[src/rtl/mips_io_pkg.sv]
// ============================================================================
// Module      : mips_io_pkg
// Description : Shared constants and types for the mips_led_io peripheral.
// Revision    : 1.0 - initial release
// ============================================================================
`default_nettype none

package mips_io_pkg;

    localparam logic [2:0] ADDR_LED_DATA     = 3'd0;
    localparam logic [2:0] ADDR_BLINK_MASK   = 3'd1;
    localparam logic [2:0] ADDR_BLINK_PERIOD = 3'd2;
    localparam logic [2:0] ADDR_CYCLE_CNT    = 3'd3;
    localparam logic [2:0] ADDR_PWM_DUTY     = 3'd4;

    typedef enum logic [1:0] {
        IDLE = 2'd0,
        WAIT = 2'd1,
        RESP = 2'd2
    } bus_state_e;

endpackage

`default_nettype wire

[src/rtl/mips_led_io_if.sv]
// ============================================================================
// Module      : mips_led_io_if
// Description : CPU data-memory bus between the pipeline and the LED block.
// Revision    : 1.0 - initial release
// ============================================================================
`default_nettype none

interface mips_led_io_if;
    logic        req;
    logic        we;
    logic [2:0]  addr;
    logic [31:0] wdata;
    logic [31:0] rdata;
    logic        ack;

    modport master (output req, we, addr, wdata, input rdata, ack);
    modport slave  (input req, we, addr, wdata, output rdata, ack);
endinterface

`default_nettype wire

[src/rtl/mips_led_blink.sv]
// ============================================================================
// Module      : mips_led_blink
// Description : Blink period counter; phase toggles every period+1 cycles.
// Revision    : 1.0 - initial release
// ============================================================================
`default_nettype none

module mips_led_blink #(
    parameter int BLINK_W = 24
) (
    input  wire logic               clk,
    input  wire logic               rst,
    input  wire logic [BLINK_W-1:0] period,
    input  wire logic               period_wr,
    output logic                    phase
);

    logic [BLINK_W-1:0] cnt_q, cnt_d;
    logic               phase_q, phase_d;

    // A zero period parks the blinker; a period write restarts it cleanly.
    always_comb begin
        cnt_d   = cnt_q;
        phase_d = phase_q;
        if (period_wr || (period == '0)) begin
            cnt_d   = '0;
            phase_d = 1'b0;
        end else if (cnt_q == period) begin
            cnt_d   = '0;
            phase_d = ~phase_q;
        end else begin
            cnt_d   = cnt_q + 1'b1;
        end
    end

    always_ff @(posedge clk or negedge rst) begin
        if (!rst) begin
            cnt_q   <= '0;
            phase_q <= 1'b0;
        end else begin
            cnt_q   <= cnt_d;
            phase_q <= phase_d;
        end
    end

    assign phase = phase_q;

endmodule

`default_nettype wire

[src/rtl/mips_led_io.sv]
// ============================================================================
// Module      : mips_led_io
// Description : Memory-mapped LED peripheral (steady, blink, optional PWM).
//               Define MIPS_LED_IO_PWM_EN to add the PWM dimmer at addr 4.
// Revision    : 1.0 - initial release
// ============================================================================
`default_nettype none

module mips_led_io
    import mips_io_pkg::*;
#(
    parameter int         WAIT_STATES = 0,
    parameter int         BLINK_W     = 24,
    parameter logic [7:0] RESET_LED   = 8'h00
) (
    input  wire logic       clk,
    input  wire logic       rst,
    mips_led_io_if.slave    bus,
    output logic [7:0]      led
);

    localparam bit         c_HAS_WAIT  = (WAIT_STATES > 0);
    localparam int         c_WAIT_M1   = c_HAS_WAIT ? (WAIT_STATES - 1) : 0;
    localparam logic [2:0] c_WAIT_LOAD = c_WAIT_M1[2:0];

    bus_state_e         state_q, state_d;
    logic [2:0]         wait_cnt_q, wait_cnt_d;
    logic               we_q, we_d;
    logic [2:0]         addr_q, addr_d;
    logic [31:0]        wdata_q, wdata_d;
    logic               ack_q, ack_d;
    logic [31:0]        rdata_q, rdata_d;
    logic [7:0]         led_data_q, led_data_d;
    logic [7:0]         blink_mask_q, blink_mask_d;
    logic [BLINK_W-1:0] blink_period_q, blink_period_d;
    logic [31:0]        cycle_cnt_q, cycle_cnt_d;
    logic [7:0]         led_q, led_d;

    logic               w_wr_en;
    logic               w_period_wr;
    logic               w_phase;
    logic [31:0]        w_rd_mux;
    logic               w_unused_wdata;

`ifdef MIPS_LED_IO_PWM_EN
    logic [7:0]         pwm_cnt_q, pwm_cnt_d;
    logic [7:0]         pwm_duty_q, pwm_duty_d;
    logic               w_pwm_on;
`endif

    // Bus FSM: the register write and ack share the edge that leaves RESP.
    always_comb begin
        state_d    = state_q;
        wait_cnt_d = wait_cnt_q;
        we_d       = we_q;
        addr_d     = addr_q;
        wdata_d    = wdata_q;
        ack_d      = 1'b0;
        rdata_d    = '0;
        w_wr_en    = 1'b0;
        case (state_q)
            IDLE: begin
                if (bus.req) begin
                    we_d    = bus.we;
                    addr_d  = bus.addr;
                    wdata_d = bus.wdata;
                    if (c_HAS_WAIT) begin
                        state_d    = WAIT;
                        wait_cnt_d = c_WAIT_LOAD;
                    end else begin
                        state_d = RESP;
                    end
                end
            end
            WAIT: begin
                if (wait_cnt_q == 3'd0) state_d = RESP;
                else                    wait_cnt_d = wait_cnt_q - 3'd1;
            end
            RESP: begin
                ack_d   = 1'b1;
                rdata_d = w_rd_mux;
                w_wr_en = we_q;
                state_d = IDLE;
            end
            default: state_d = IDLE;
        endcase
    end

    always_comb begin
        w_rd_mux = '0;
        case (addr_q)
            ADDR_LED_DATA:     w_rd_mux = {24'd0, led_data_q};
            ADDR_BLINK_MASK:   w_rd_mux = {24'd0, blink_mask_q};
            ADDR_BLINK_PERIOD: w_rd_mux = 32'(blink_period_q);
            ADDR_CYCLE_CNT:    w_rd_mux = cycle_cnt_q;
`ifdef MIPS_LED_IO_PWM_EN
            ADDR_PWM_DUTY:     w_rd_mux = {24'd0, pwm_duty_q};
`endif
            default:           w_rd_mux = '0;
        endcase
    end

    assign w_period_wr = w_wr_en && (addr_q == ADDR_BLINK_PERIOD);
    // Store data wider than the widest register is intentionally dropped.
    assign w_unused_wdata = ^wdata_q;

    always_comb begin
        led_data_d     = led_data_q;
        blink_mask_d   = blink_mask_q;
        blink_period_d = blink_period_q;
        cycle_cnt_d    = cycle_cnt_q + 32'd1;
        if (w_wr_en && (addr_q == ADDR_LED_DATA))   led_data_d   = wdata_q[7:0];
        if (w_wr_en && (addr_q == ADDR_BLINK_MASK)) blink_mask_d = wdata_q[7:0];
        if (w_period_wr)                            blink_period_d = wdata_q[BLINK_W-1:0];
    end

`ifdef MIPS_LED_IO_PWM_EN
    always_comb begin
        pwm_cnt_d  = pwm_cnt_q + 8'd1;
        pwm_duty_d = pwm_duty_q;
        if (w_wr_en && (addr_q == ADDR_PWM_DUTY)) pwm_duty_d = wdata_q[7:0];
    end

    assign w_pwm_on = (pwm_cnt_q < pwm_duty_q) || (pwm_duty_q == 8'hFF);
    assign led_d    = (led_data_q & ~(blink_mask_q & {8{w_phase}})) & {8{w_pwm_on}};
`else
    assign led_d    = led_data_q & ~(blink_mask_q & {8{w_phase}});
`endif

    mips_led_blink #(
        .BLINK_W   (BLINK_W)
    ) u_blink (
        .clk       (clk),
        .rst       (rst),
        .period    (blink_period_q),
        .period_wr (w_period_wr),
        .phase     (w_phase)
    );

    always_ff @(posedge clk or negedge rst) begin
        if (!rst) begin
            state_q        <= IDLE;
            wait_cnt_q     <= '0;
            we_q           <= 1'b0;
            addr_q         <= '0;
            wdata_q        <= '0;
            ack_q          <= 1'b0;
            rdata_q        <= '0;
            led_data_q     <= RESET_LED;
            blink_mask_q   <= '0;
            blink_period_q <= '0;
            cycle_cnt_q    <= '0;
            led_q          <= RESET_LED;
        end else begin
            state_q        <= state_d;
            wait_cnt_q     <= wait_cnt_d;
            we_q           <= we_d;
            addr_q         <= addr_d;
            wdata_q        <= wdata_d;
            ack_q          <= ack_d;
            rdata_q        <= rdata_d;
            led_data_q     <= led_data_d;
            blink_mask_q   <= blink_mask_d;
            blink_period_q <= blink_period_d;
            cycle_cnt_q    <= cycle_cnt_d;
            led_q          <= led_d;
        end
    end

`ifdef MIPS_LED_IO_PWM_EN
    always_ff @(posedge clk or negedge rst) begin
        if (!rst) begin
            pwm_cnt_q  <= '0;
            pwm_duty_q <= 8'hFF;
        end else begin
            pwm_cnt_q  <= pwm_cnt_d;
            pwm_duty_q <= pwm_duty_d;
        end
    end
`endif

    assign bus.ack   = ack_q;
    assign bus.rdata = rdata_q;
    assign led       = led_q;

endmodule

`default_nettype wire

[src/flat_wrapper.sv]
// flat-port wrapper written by rule: the top's interface ports become plain ports
module mips_led_io_flat import mips_io_pkg::*;
#(
    parameter int         WAIT_STATES = 0,
    parameter int         BLINK_W     = 24,
    parameter logic [7:0] RESET_LED   = 8'h00
)
  (clk, rst, led, bus_req, bus_we, bus_addr, bus_wdata, bus_rdata, bus_ack);
  mips_led_io_if bus_i ();
  input  wire logic clk;
  input  wire logic rst;
  output logic [7:0] led;
  input wire logic [$bits(bus_i.req)-1:0] bus_req;
  input wire logic [$bits(bus_i.we)-1:0] bus_we;
  input wire logic [$bits(bus_i.addr)-1:0] bus_addr;
  input wire logic [$bits(bus_i.wdata)-1:0] bus_wdata;
  output wire logic [$bits(bus_i.rdata)-1:0] bus_rdata;
  output wire logic [$bits(bus_i.ack)-1:0] bus_ack;
  assign bus_i.req = bus_req;
  assign bus_i.we = bus_we;
  assign bus_i.addr = bus_addr;
  assign bus_i.wdata = bus_wdata;
  assign bus_rdata = bus_i.rdata;
  assign bus_ack = bus_i.ack;
  mips_led_io #(.WAIT_STATES(WAIT_STATES), .BLINK_W(BLINK_W), .RESET_LED(RESET_LED)) u_core (.clk(clk), .rst(rst), .bus(bus_i), .led(led));
endmodule
[config.mk]
export PLATFORM = ihp-sg13g2
export DESIGN_NAME = mips_led_io_flat
export DESIGN_NICKNAME = d
export VERILOG_FILES = /design/src/rtl/mips_io_pkg.sv /design/src/rtl/mips_led_io_if.sv /design/src/rtl/mips_led_blink.sv /design/src/rtl/mips_led_io.sv /design/src/flat_wrapper.sv
export SDC_FILE = /design/constraint.sdc
export NUM_CORES = 1
export LEC_CHECK = 0
export BUFFER_PORTS_ARGS = -buffer_cell sg13g2_buf_2
export CAP_MARGIN = 25
export CORE_MARGIN = 35
export CORE_UTILIZATION = 50
export CTS_CLUSTER_DIAMETER = 40
export DETAILED_ROUTE_END_ITERATION = 6
export PLACE_DENSITY = 0.77
export SLEW_MARGIN = 20
export SYNTH_ARGS = -nofsm -noshare
export SYNTH_HDL_FRONTEND = slang
export SYNTH_HIERARCHICAL = 1
export SYNTH_SLANG_ARGS = --single-unit
[constraint.sdc]
create_clock -name clk -period 1.3 [get_ports clk]
set_clock_uncertainty 0.1 [all_clocks]
set_input_delay 0.26 -clock clk [delete_from_list [all_inputs] [get_ports clk]]
set_output_delay 0.26 -clock clk [all_outputs]
set_load 0.01 [all_outputs]
# Word-level counts from Yosys, hierarchy flattened
# Cells that the tools add are included.
dict set report word_totals {
  register_bits 171
  in_bits 39
  out_inout_bits 41
  word_cells 53
}
dict set report op_classes {
  addsub 3
  n_eq_ne 8
  n_mux 11
  n_bitwise 5
  n_reduce_logical 12
}
# op n
set op_table {}
lappend op_table {{32-bit case mux with 4 select lines} 1}
lappend op_table {{24-bit two-way mux} 2}
lappend op_table {{32-bit by 1-bit adder with 32-bit output, second input constant} 1}
lappend op_table {{32-bit two-way mux} 1}
lappend op_table {{24-bit by 1-bit adder with 24-bit output, second input constant} 1}
lappend op_table {{24-bit == test} 1}
lappend op_table {{24-bit zero test} 1}
lappend op_table {{8-bit AND} 2}
lappend op_table {{8-bit NOT} 1}
lappend op_table {{3-bit by 2-bit == test with 1-bit output, second input constant} 2}
lappend op_table {{3-bit zero test} 2}
lappend op_table {{2-bit AND reduction} 3}
lappend op_table {{1-bit two-way mux} 4}
lappend op_table {{2-bit two-way mux} 2}
lappend op_table {{2-bit case mux with 2 select lines} 1}
lappend op_table {{3-bit by 1-bit == test with 1-bit output, second input constant} 1}
lappend op_table {{1-bit logical AND} 3}
lappend op_table {{3-bit by 1-bit subtractor with 3-bit output, second input constant} 1}
lappend op_table {{2-bit by 1-bit == test with 1-bit output, second input constant} 1}
lappend op_table {{2-bit == test, second input constant} 1}
lappend op_table {{2-bit zero test} 1}
lappend op_table {{2-bit by 1-bit != test with 1-bit output, second input constant} 1}
lappend op_table {{2-bit != test, second input constant} 1}
lappend op_table {{1-bit NOT} 2}
lappend op_table {{2 further kinds} 2}

# Depth between registers and ports, before layout
# Gate-level depths: netlist of the first run.
dict set report logic_depth {
  depth_word 5
  ltp_mapped 11
  ltp_nobuf 7
}

# By module
# The synthesis of the first run kept the hierarchy.
# mod instances cells_per_inst area_per_inst_um2 seq_area_each_um2
set by_module_without_submodules {}
lappend by_module_without_submodules {mips_led_io 1 393 10256.2 6956.4}
lappend by_module_without_submodules {mips_led_blink 1 161 2796.0 1224.7}

# Worst setup path before layout of the first run
# Ideal clock, no wire load.
dict set report synth_path {
  path_type {reg-to-reg}
  startpoint {register u_core.addr_q[1]}
  endpoint {register u_core.u_blink.cnt_q[0]}
  setup_ps 122
  t_arrival_ps 1185
  t_required_ps 1078
  setup_slack_ps -107
  path_stages_with_launch 12
  n_path_buf 4
  synth_period_minus_slack_ps 1407
  cell_sequence {dfrbpq_1 buf_8 inv_2 nor3_2 nand2_2 buf_4 inv_1 a21oi_1 o21ai_1 buf_4 buf_8 nor2_1}
}
dict set report synth_via {
  elab_chain_cells 4
}
# item line
set synth_rtl {}
lappend synth_rtl {{start, declared} mips_led_io.sv:29} ;# logic [2:0] addr_q, addr_d;
lappend synth_rtl {{start signal, assigned} mips_led_io.sv:158} ;# addr_q <= addr_d;
lappend synth_rtl {{3-bit by 2-bit == test with 1-bit output} mips_led_io.sv:103} ;# assign w_period_wr = w_wr_en && (addr_q == ADDR_BLINK_PERIOD);
lappend synth_rtl {{1-bit logical AND} mips_led_io.sv:103}
lappend synth_rtl {{net u_core.w_period_wr} mips_led_io.sv:40} ;# logic w_period_wr;
lappend synth_rtl {{1-bit logical OR} mips_led_blink.sv:25} ;# if (period_wr || (period == '0)) begin
lappend synth_rtl {{24-bit two-way mux} mips_led_blink.sv:25}
lappend synth_rtl {{net u_core.u_blink.cnt_d[0]} mips_led_blink.sv:18} ;# logic [BLINK_W-1:0] cnt_q, cnt_d;
lappend synth_rtl {{end signal, assigned} mips_led_blink.sv:41} ;# cnt_q <= cnt_d;
lappend synth_rtl {{end, declared} mips_led_blink.sv:18}
# The timed path passes the listed nets, and every way through them passes these cells.
# A chain may end at the register's enable or synchronous reset.

# Worst setup path after layout of the first run
dict set report layout_path {
  startpoint {register u_core.u_blink.cnt_q[7]}
  endpoint {register u_core.u_blink.cnt_q[5]}
}
dict set report layout_via {
  elab_chain_cells 3
}
# item line
set layout_rtl {}
lappend layout_rtl {{24-bit == test} mips_led_blink.sv:28} ;# end else if (cnt_q == period) begin
lappend layout_rtl {{24-bit two-way mux} mips_led_blink.sv:28}
lappend layout_rtl {{24-bit two-way mux} mips_led_blink.sv:25}
lappend layout_rtl {{net u_core.u_blink.cnt_d[5]} mips_led_blink.sv:18}
# The timed path passes the listed nets, and every way through them passes these cells.

==> impl_results.md, run 1 <==
* Outcome: complete, but fails checks
* Failing checks: max-fanout violations, negative setup slack
* Critical-path maximum fanout at 8
* Placed insts at 745
* Synth cell types at 33
* Area share of the largest cell type after synthesis at 0.627
* Seq/Total Area, Yosys at 0.627
* Area contributors post-synth: dfrbpq_1 63%, mux2_1 9.2%, xor2_1 4.8%
* Total chip power at 16500 uW
* Tot GR Track Use at 0.0623
* Area grow syn2layout at 30.9%
* Slew Limit Headroom at 0.832
* Synth Cell Area at 13100 sq um
* Initial DRC count at 231
* GRT Residual Overflow at 0
* Number of global-route vias before repair at 5519
* I/O pin count at 80
* Cell taking the most area after synthesis: dfrbpq_1
* Max Freq at 742 MHz
* Pre-CTS setup slack at -104 ps
* DP HPWL at 18500 um
* Pwr per Cell Area at 965 nW/um^2
* Worst Tran Pin Value at 421 ps
* Hold Vio Cnt, Final at 0
* Initial antenna violation count at 0
* Final instance area at 17100 sq um
* DRT Pass-1 Iters at 5
* Max-cap violations at 0
* Root Driver: buf_8
* DIE HEIGHT at 232 um
* Via density at 6.28
* Layout Utilization at 0.668
* Fin nets at 885
* Startpoint Class: flop
* Die Width at 232 um
* Via count at 5343
* #FFs+latches synth at 167
* Crit path DAT at 1490 ps
* Fraction of layout cells with a size suffix above 1 at 0.256
* Static Leak at 0.696 uW
* Non-Filler Instances at 851
* Syn avg cell area at 23.6 sq um
* Commonest cells in the netlist: 167 x dfrbpq_1, 66 x mux2_1, 43 x xor2_1
* Skew-Pair Late Insertion Delay at 370 ps
* CTS clk-pin slew, worst paths at 30 ps
* Ys flop type: dfrbpq_1
* Total core area at 25600 sq um
* Placed cell area at 14700 sq um
* First-pass GRT wire length at 39400 um
* IO Port Bufs at 71
* Num tapcells at 0
* Largest net degree at the start of global routing at 17
* Final WL at 26400 um
* Final Cycle Share at 1.04
* Total CTS buffers at 49
* Max-fanout violation count at 1
* Area of the die at 53600 sq um
* Worst Path Required at 1450 ps
* Routed WL per cell at 31.0 um
* GP Congestion at 0.518
* Antenna cells at 0
* Post-route ant nets at 0
* Min Clock Period, post-route at 1350 ps
* Ys Warns at 5
* Syn Nets at 593
* Max Root-Sink Buffers at 3
* Critical path class: flop to flop
* TritonCTS clock tree: built
* # rows at 42
* Final WS setup at -48.4 ps
* Crit. End Element: flop
* DR DRC count at 0
* Worst VDD drop at 0.00865 V
* Unrepaired setup endpoints after global routing: yes
* Clk sink count at 167
* Number of H-tree levels at 5
* Worst hold path class: input port to asynchronous set/reset pin
* Worst r2r path cells at 7
* Final Slew Violations at 0
* Starting Density at 0.510
* Top-count cell post-synth: dfrbpq_1
* Final number of setup-violating endpoints at 25
* Mapped Cells at 554
## what timing repair did
item,CTS,global route
setup endpoints to repair,24,43
pin swaps,5,28
gates resized for setup,7,35
hold buffers,28,0
hold endpoints to repair,28,0
setup buffers,7,15
## critical path, stage by stage (launching register included)
cell and delay [ps]:
dfrbpq_1 220, xor2_1 140, nor4_2 150, nand4_1 200, o21ai_1 130, buf_2 150, buf_8 100, nor2_1 40
## layout by cell type (no fill, tap or decap), drive strengths merged
cell type,count
nand4,25
and3,4
dlygate4sd3,28
inv,40
nand3,19
buf,280
o21ai,4
nand2b,1
dfrbpq,167
a21oi,10
mux2,66
xor2,43
nor2,27
mux4,8
or3,1
nor2b,4
a221oi,1
xnor2,34
a21o,1
and4,8
nand2,16
nor3,9
and2,25
nor4,14
a22oi,16
## where the power goes
group          switching (uW)  internal [uW]  total [uW]
combinational            1040           1230        2270
sequential                567           8320        8890
clock                    1670           3660        5340
## per-layer routing
metal | wire length, um | track usage | vias up
Metal4 | 811 | 0.0000790 | 0
Metal2 | 15100 | 0.165 | 2511
Metal3 | 10400 | 0.0918 | 153
Metal1 | - | - | 2679
Metal5 | 0 | 0 | -
## sequential cells by signal, indices dropped and copies added (netlist names)
name / flops
u_core/bus.rdata: 32
u_core/state_q: 1
u_core/led: 8
u_core/blink_period_q: 24
u_core/u_blink/cnt_q: 24
u_core/u_blink/phase: 1
u_core/cycle_cnt_q: 32
u_core/wdata_q: 24
u_core/bus.ack: 1
u_core/addr_q: 3
u_core/blink_mask_q: 8
u_core/we_q: 1
u_core/led_data_q: 8
## layout make-up
cell class / count / area (sq um)
Clock buffer: 49 / 1500
Clock inverter: 7 / 38.1
Fill cell: 1053 / 8510
Inverter: 33 / 198
Multi-Input combinational cell: 336 / 4590
Sequential cell: 167 / 8200
Timing Repair Buffer: 259 / 2570
## through the flow
stage               hold slack [ps]  setup TNS, ps
floorplan                       119          -1420
global placement                129          -1060
detailed placement              142          -1810
CTS                            20.4              0
global route                   34.2          -2920
finish                         51.3           -843
## cell families (layout without fill, tap and decap cells)
family / Yosys count / after routing / synth area share
and+or+nand+nor: 153 / 153 / 0.115
buffers and inverters: 51 / 348 / 0.0320
muxes: 74 / 74 / 0.115
DFF: 167 / 167 / 0.627
AOI/OAI and AO/OA: 32 / 32 / 0.0251
xor gates and xnor gates: 77 / 77 / 0.0856
## worst paths after layout
check,from,endpoint,slack [ps]
max in group asynchronous,rst,u_core/blink_mask_q[4],630
worst min-delay path,rst,u_core/blink_mask_q[6],50
worst max-delay path,u_core/u_blink/cnt_q[7],u_core/u_blink/cnt_q[5],-50
worst min register to register,u_core/state_q[1],u_core/bus.ack,150
worst max register to register,u_core/u_blink/cnt_q[7],u_core/u_blink/cnt_q[5],-50
min in group clk,bus_req,u_core/state_q[1],130
(Power assumes the default switching activity.)
==> run 2, diff against run 1 <==
--- a/config.mk
+++ b/config.mk
@@ -5,7 +5,7 @@
 export SDC_FILE = /design/constraint.sdc
 export NUM_CORES = 1
 export LEC_CHECK = 0
-export BUFFER_PORTS_ARGS = -buffer_cell sg13g2_buf_2
+export BUFFER_PORTS_ARGS = -buffer_cell sg13g2_buf_1
 export CAP_MARGIN = 25
 export CORE_MARGIN = 35
 export CORE_UTILIZATION = 50
==> run 2 against run 1 <==
  * Sequential power barely moved
  * Sequential share of layout area rose by 0.36 points
  * The flow still finishes with violations (max-fanout violations, negative setup slack)
  * Combinational power fell by 3%
  * Non-clock buffer count rose by 6
  * Critical path depth did not move
  * Register-to-register slack barely moved
  * Global-route usage rose by 0.13 points
  * Wire length rose by 0.49%
  * Core utilization fell by 0.50 points
==> impl_results.md, run 2 (synthesized netlist as in run 1, its figures left out) <==
* GP Congestion at 0.518
* Pwr per Cell Area at 967 nW/um^2
* Critical path class: flop to flop
* Final number of setup-violating endpoints at 25
* Area grow syn2layout at 30.0%
* DP HPWL at 18800 um
* Total CTS buffers at 49
* Fin nets at 891
* Max Freq at 740 MHz
* Via count at 5340
* DIE HEIGHT at 232 um
* Initial antenna violation count at 0
* Unrepaired setup endpoints after global routing: yes
* Starting Density at 0.510
* GRT Residual Overflow at 0
* Fillers at 1075
* IO Port Bufs at 71
* Die Width at 232 um
* Worst hold path class: input port to flop
* Root Driver: buf_8
* FF-to-FF Start: u_core/u_blink/cnt_q[13]
* Worst Path Required at 1450 ps
* Max Root-Sink Buffers at 3
* Critical-path maximum fanout at 4
* Slew Limit Headroom at 0.858
* Crit path DAT at 1500 ps
* Failing checks: max-fanout violations, negative setup slack
* Skew-Pair Late Insertion Delay at 370 ps
* DR DRC count at 0
* Static Leak at 0.695 uW
* Fraction of layout cells with a size suffix above 1 at 0.172
* Num tapcells at 0
* Worst Tran Pin Value at 357 ps
* First-pass GRT wire length at 39900 um
* Startpoint Class: flop
* Final WL at 26500 um
* Placed cell area at 14600 sq um
* Final Slew Violations at 0
* Crit. End Element: flop
* Antenna cells at 0
* Worst r2r path cells at 7
* Post-route ant nets at 0
* TNS Setup at -401 ps
* Final Cycle Share at 1.04
* Initial DRC count at 299
* DRT Pass-1 Iters at 4
* Clk sink count at 167
* I/O pin count at 80
* Hold Path Origin: bus_req
* Via density at 6.23
* Critical R2R Capture: u_core/u_blink/cnt_q[22]
* Largest net degree at the start of global routing at 17
* Worst reg2reg setup slack at -50 ps
* Final WS setup at -50.5 ps
* TritonCTS clock tree: built
* Worst VDD drop at 0.00800 V
* Min Clock Period, post-route at 1350 ps
* Hold Vio Cnt, Final at 0
* Hold Path Depth at 3
* WHS at 110 ps
* Final instance area at 17000 sq um
* Max-fanout violation count at 1
* Area of the die at 53600 sq um
* CTS clk-pin slew, worst paths at 30 ps
* Commonest non-fill, non-tap cell in the layout: buf_1
* Number of H-tree levels at 5
* Outcome: complete, but fails checks
* Max-cap violations at 0
* Worst Hold End: u_core/state_q[1]
* Routed WL per cell at 30.9 um
* Number of global-route vias before repair at 5424
* Most frequent cells in the layout: 176 x buf_1, 159 x dfrbpq_1, 66 x mux2_1, 48 x buf_2, 43 x xor2_1
* Total core area at 25600 sq um
* # rows at 42
* Tot GR Track Use at 0.0636
==> run 2: repair_timing <==
action,CTS,global route
pin swaps,6,22
setup endpoints to repair,25,38
hold buffers,28,0
setup buffers,6,14
hold endpoints to repair,28,0
gates resized for setup,11,36
==> run 2: critical path: stages (launching register included) <==
cell	delay (ps)
dfrbpq_1	210
buf_2	110
nand3_1	170
nor3_1	160
buf_2	140
nand4_1	140
xor2_1	140
nor2_2	60
==> run 2: worst max-delay path by stage <==
| stage | from | endpoint | slack, ps | depth (start not counted) |
|---|---|---|---|---|
| 6_report | u_core/u_blink/cnt_q[13] | u_core/u_blink/cnt_q[22] | -50 | 7 |
| 5_1_grt | u_core/u_blink/cnt_q[13] | u_core/u_blink/cnt_q[22] | -130 | 7 |
| 4_1_cts | u_core/blink_period_q[17] | u_core/u_blink/cnt_q[6] | 2 | 7 |
| 3_5_place_dp | u_core/blink_period_q[16] | u_core/u_blink/cnt_q[6] | -160 | 6 |
| 3_3_place_gp | u_core/u_blink/cnt_q[3] | u_core/u_blink/cnt_q[19] | -100 | 6 |
| 2_1_floorplan | u_core/addr_q[1] | u_core/u_blink/cnt_q[0] | -70 | 11 |
==> run 2: layout make-up <==
cell class	count	area [sq um]	area share
timing repair buffer	265	2470	0.146
sequential	167	8200	0.483
clock inverter	7	38.1	0.00225
inverter	33	198	0.0117
clock buffer	49	1500	0.0887
multi-input combinational	336	4560	0.269
==> run 2: routing by layer <==
layer	vias to the layer above	GRT usage	part of all wire	wire length [um]
Metal5	-	0	0	0
Metal3	160	0.0910	0.39	10200
Metal1	2683	-	-	-
Metal2	2497	0.171	0.58	15400
Metal4	0	0.00111	0.032	850
==> run 2: through the flow <==
step	worst slack, ps	util	total power, uW	cells
after global placement	-100	0.570	10800	754
after floorplan	-72.6	-	9850	554
after global routing	-131	0.663	16900	857
after detailed placement	-158	0.570	10900	754
final	-50.5	0.663	16400	857
after CTS	2.22	0.652	16300	843
==> run 2: power by group <==
part,switching [uW],internal (uW)
Combinational,1020,1190
Sequential,542,8330
Clock,1660,3660
Total,3230,13200
==> run 3, diff against run 2 <==
--- a/config.mk
+++ b/config.mk
@@ -11,7 +11,8 @@
 export CORE_UTILIZATION = 50
 export CTS_CLUSTER_DIAMETER = 40
 export DETAILED_ROUTE_END_ITERATION = 6
-export PLACE_DENSITY = 0.77
+export MAX_ROUTING_LAYER = Metal4
+export PLACE_DENSITY = 0.74
 export SLEW_MARGIN = 20
 export SYNTH_ARGS = -nofsm -noshare
 export SYNTH_HDL_FRONTEND = slang
==> constraint.sdc (replaced) <==
create_clock -name clk -period 1.35 [get_ports clk]
set_clock_uncertainty 0.1 [all_clocks]
set_input_delay 0.135 -clock clk [delete_from_list [all_inputs] [get_ports clk]]
set_output_delay 0.135 -clock clk [all_outputs]
set_load 0.01 [all_outputs]
==> run 3 against run 2 <==
  * The flow finishes with violations (max-fanout violations)
  * First-iteration DRC count down 25%
  * Wire length fell by 5.3%
  * Worst setup slack gained 57 ps
  * Largest power group unchanged
==> impl_results.md, run 3 (synthesized netlist as in run 1, its figures left out) <==
* Max Root-Sink Buffers at 3
* Min Clock Period, post-route at 1340 ps
* Critical path class: flop to flop
* Total core area at 25600 sq um
* Area of the die at 53600 sq um
* Max stage delay on crit path at 210 ps
* Final WS setup at 6.07 ps
* Final WL at 25100 um
* Final Slew Violations at 0
* CP Cell Sequence: nand4_1 > nor3_2 > buf_2 > nand4_1 > xor2_1 > nor2_1
* Max Freq at 744 MHz
* Tot GR Track Use at 0.0830
* Fillers at 1101
* CP delay by family, top: simple AND/OR/NAND/NOR gates
* Number of H-tree levels at 5
* WP buf/inv at 1
* Placed cell area at 14500 sq um
* Total CTS buffers at 49
* Outcome: complete, but fails checks
* Failing checks: max-fanout violations
* DIE HEIGHT at 232 um
* Max-cap violations at 0
* Initial antenna violation count at 0
* First-pass GRT wire length at 38100 um
* Critical-path maximum fanout at 5
* Slew Limit Headroom at 0.868
* DR DRC count at 0
* Max-fanout violation count at 1
* Root Driver: buf_8
* Post-route ant nets at 0
* Worst Path Required at 1490 ps
* CP dominant cell by count: nand4_1
* Routed WL per cell at 30.7 um
* FF-to-FF Start: u_core/u_blink/cnt_q[6]
* WHS at 35.0 ps
* Worst VDD drop at 0.00571 V
* GRT Residual Overflow at 0
* Non-Filler Instances at 817
* DRT Pass-1 Iters at 4
* Pre-CTS setup slack at -11.3 ps
* Static Leak at 0.705 uW
* Layout Utilization at 0.653
* Skew-Pair Late Insertion Delay at 370 ps
* Worst r2r path cells at 6
* TritonCTS clock tree: built
* Most frequent cells in the layout: 155 x buf_1, 155 x dfrbpq_1, 66 x mux2_1, 49 x buf_8, 43 x xor2_1
* GP Congestion at 0.636
* Final Cycle Share at 0.996
* I/O pin count at 80
* DP HPWL at 18200 um
* Fraction of layout cells with a size suffix above 1 at 0.151
* Via density at 6.17
* Startpoint Class: flop
* Clk sink count at 167
* IO Port Bufs at 71
* Placed insts at 715
* Final instance area at 16700 sq um
* Worst reg2reg setup slack at 6 ps
* CTS clk-pin slew, worst paths at 30 ps
* Critical R2R Capture: u_core/u_blink/cnt_q[22]
* # rows at 42
* Setup crit end: u_core/u_blink/cnt_q[22]
* Worst hold path class: input port to asynchronous set/reset pin
* Largest net degree at the start of global routing at 17
* Die Width at 232 um
* Slowest-stage cell, CP: nand4_1
* Storage cell area at 8200 sq um
* Critical path origin: u_core/u_blink/cnt_q[6]
* Initial DRC count at 224
* Via count at 5040
* Antenna cells at 0
* Num tapcells at 0
* Crit. path cell count at 6
* Hold Vio Cnt, Final at 0
* Area grow syn2layout at 28.1%
* Starting Density at 0.510
* Number of global-route vias before repair at 5277
* Crit path DAT at 1480 ps
* Pwr per Cell Area at 932 nW/um^2
* Worst Tran Pin Value at 332 ps
* Area of the multi-input gates at 4540 sq um
* Crit. End Element: flop
* Unrepaired setup endpoints after global routing: yes
* Final number of setup-violating endpoints at 0
* Fin nets at 851
run 3: timing repair:
item,in CTS,in global routing
setup buffers,3,15
resized for setup,0,24
hold buffers,29,0
endpoints found under the setup margin,2,31
hold endpoints to repair,29,0
pin swaps,2,15
run 3: metal layers:
layer / routed length, um / global-route usage / up-vias
Metal1: - / - / 2612
Metal2: 14500 / 0.161 / 2340
Metal5: 0 / - / -
Metal3: 9870 / 0.0867 / 88
Metal4: 757 / 0 / 0
run 3: stage by stage:
step           power [uW]  TNS (ps)
2_1_floorplan        9480      -423
3_3_place_gp        10300         0
3_5_place_dp        10300     -11.3
4_1_cts             15500         0
5_1_grt             16100      -343
6_report            15600         0
run 3: cell type report:
class	count	area share
Inverter	33	0.0118
Sequential cell	167	0.491
Clock inverter	7	0.00228
Timing Repair Buffer	225	0.134
Clock buffer	49	0.0899
Multi-Input combinational cell	336	0.271
run 3: where the power goes:
part	switching, uW	internal (uW)
logic	839	1040
clock network	1600	3530
registers	565	8030
total	3000	12600
run 3: how the worst min path moves through the flow:
| stage | start | to | slack (ps) |
|---|---|---|---|
| final | rst | u_core/wdata_q[23] | 30 |
| after global routing | rst | u_core/wdata_q[23] | 40 |
| after CTS | rst | u_core/wdata_q[23] | 30 |
| after detailed placement | u_core/state_q[1] | u_core/bus.ack | 140 |
| after global placement | u_core/state_q[1] | u_core/bus.ack | 140 |
| after floorplan | u_core/state_q[1] | u_core/bus.ack | 120 |
run 3: worst reg2reg max path, stage by stage, from the launching register on:
cell      delay, ps
dfrbpq_2        190
nand4_1         210
nor3_2          200
buf_2           150
nand4_1         170
xor2_1          140
nor2_1           50
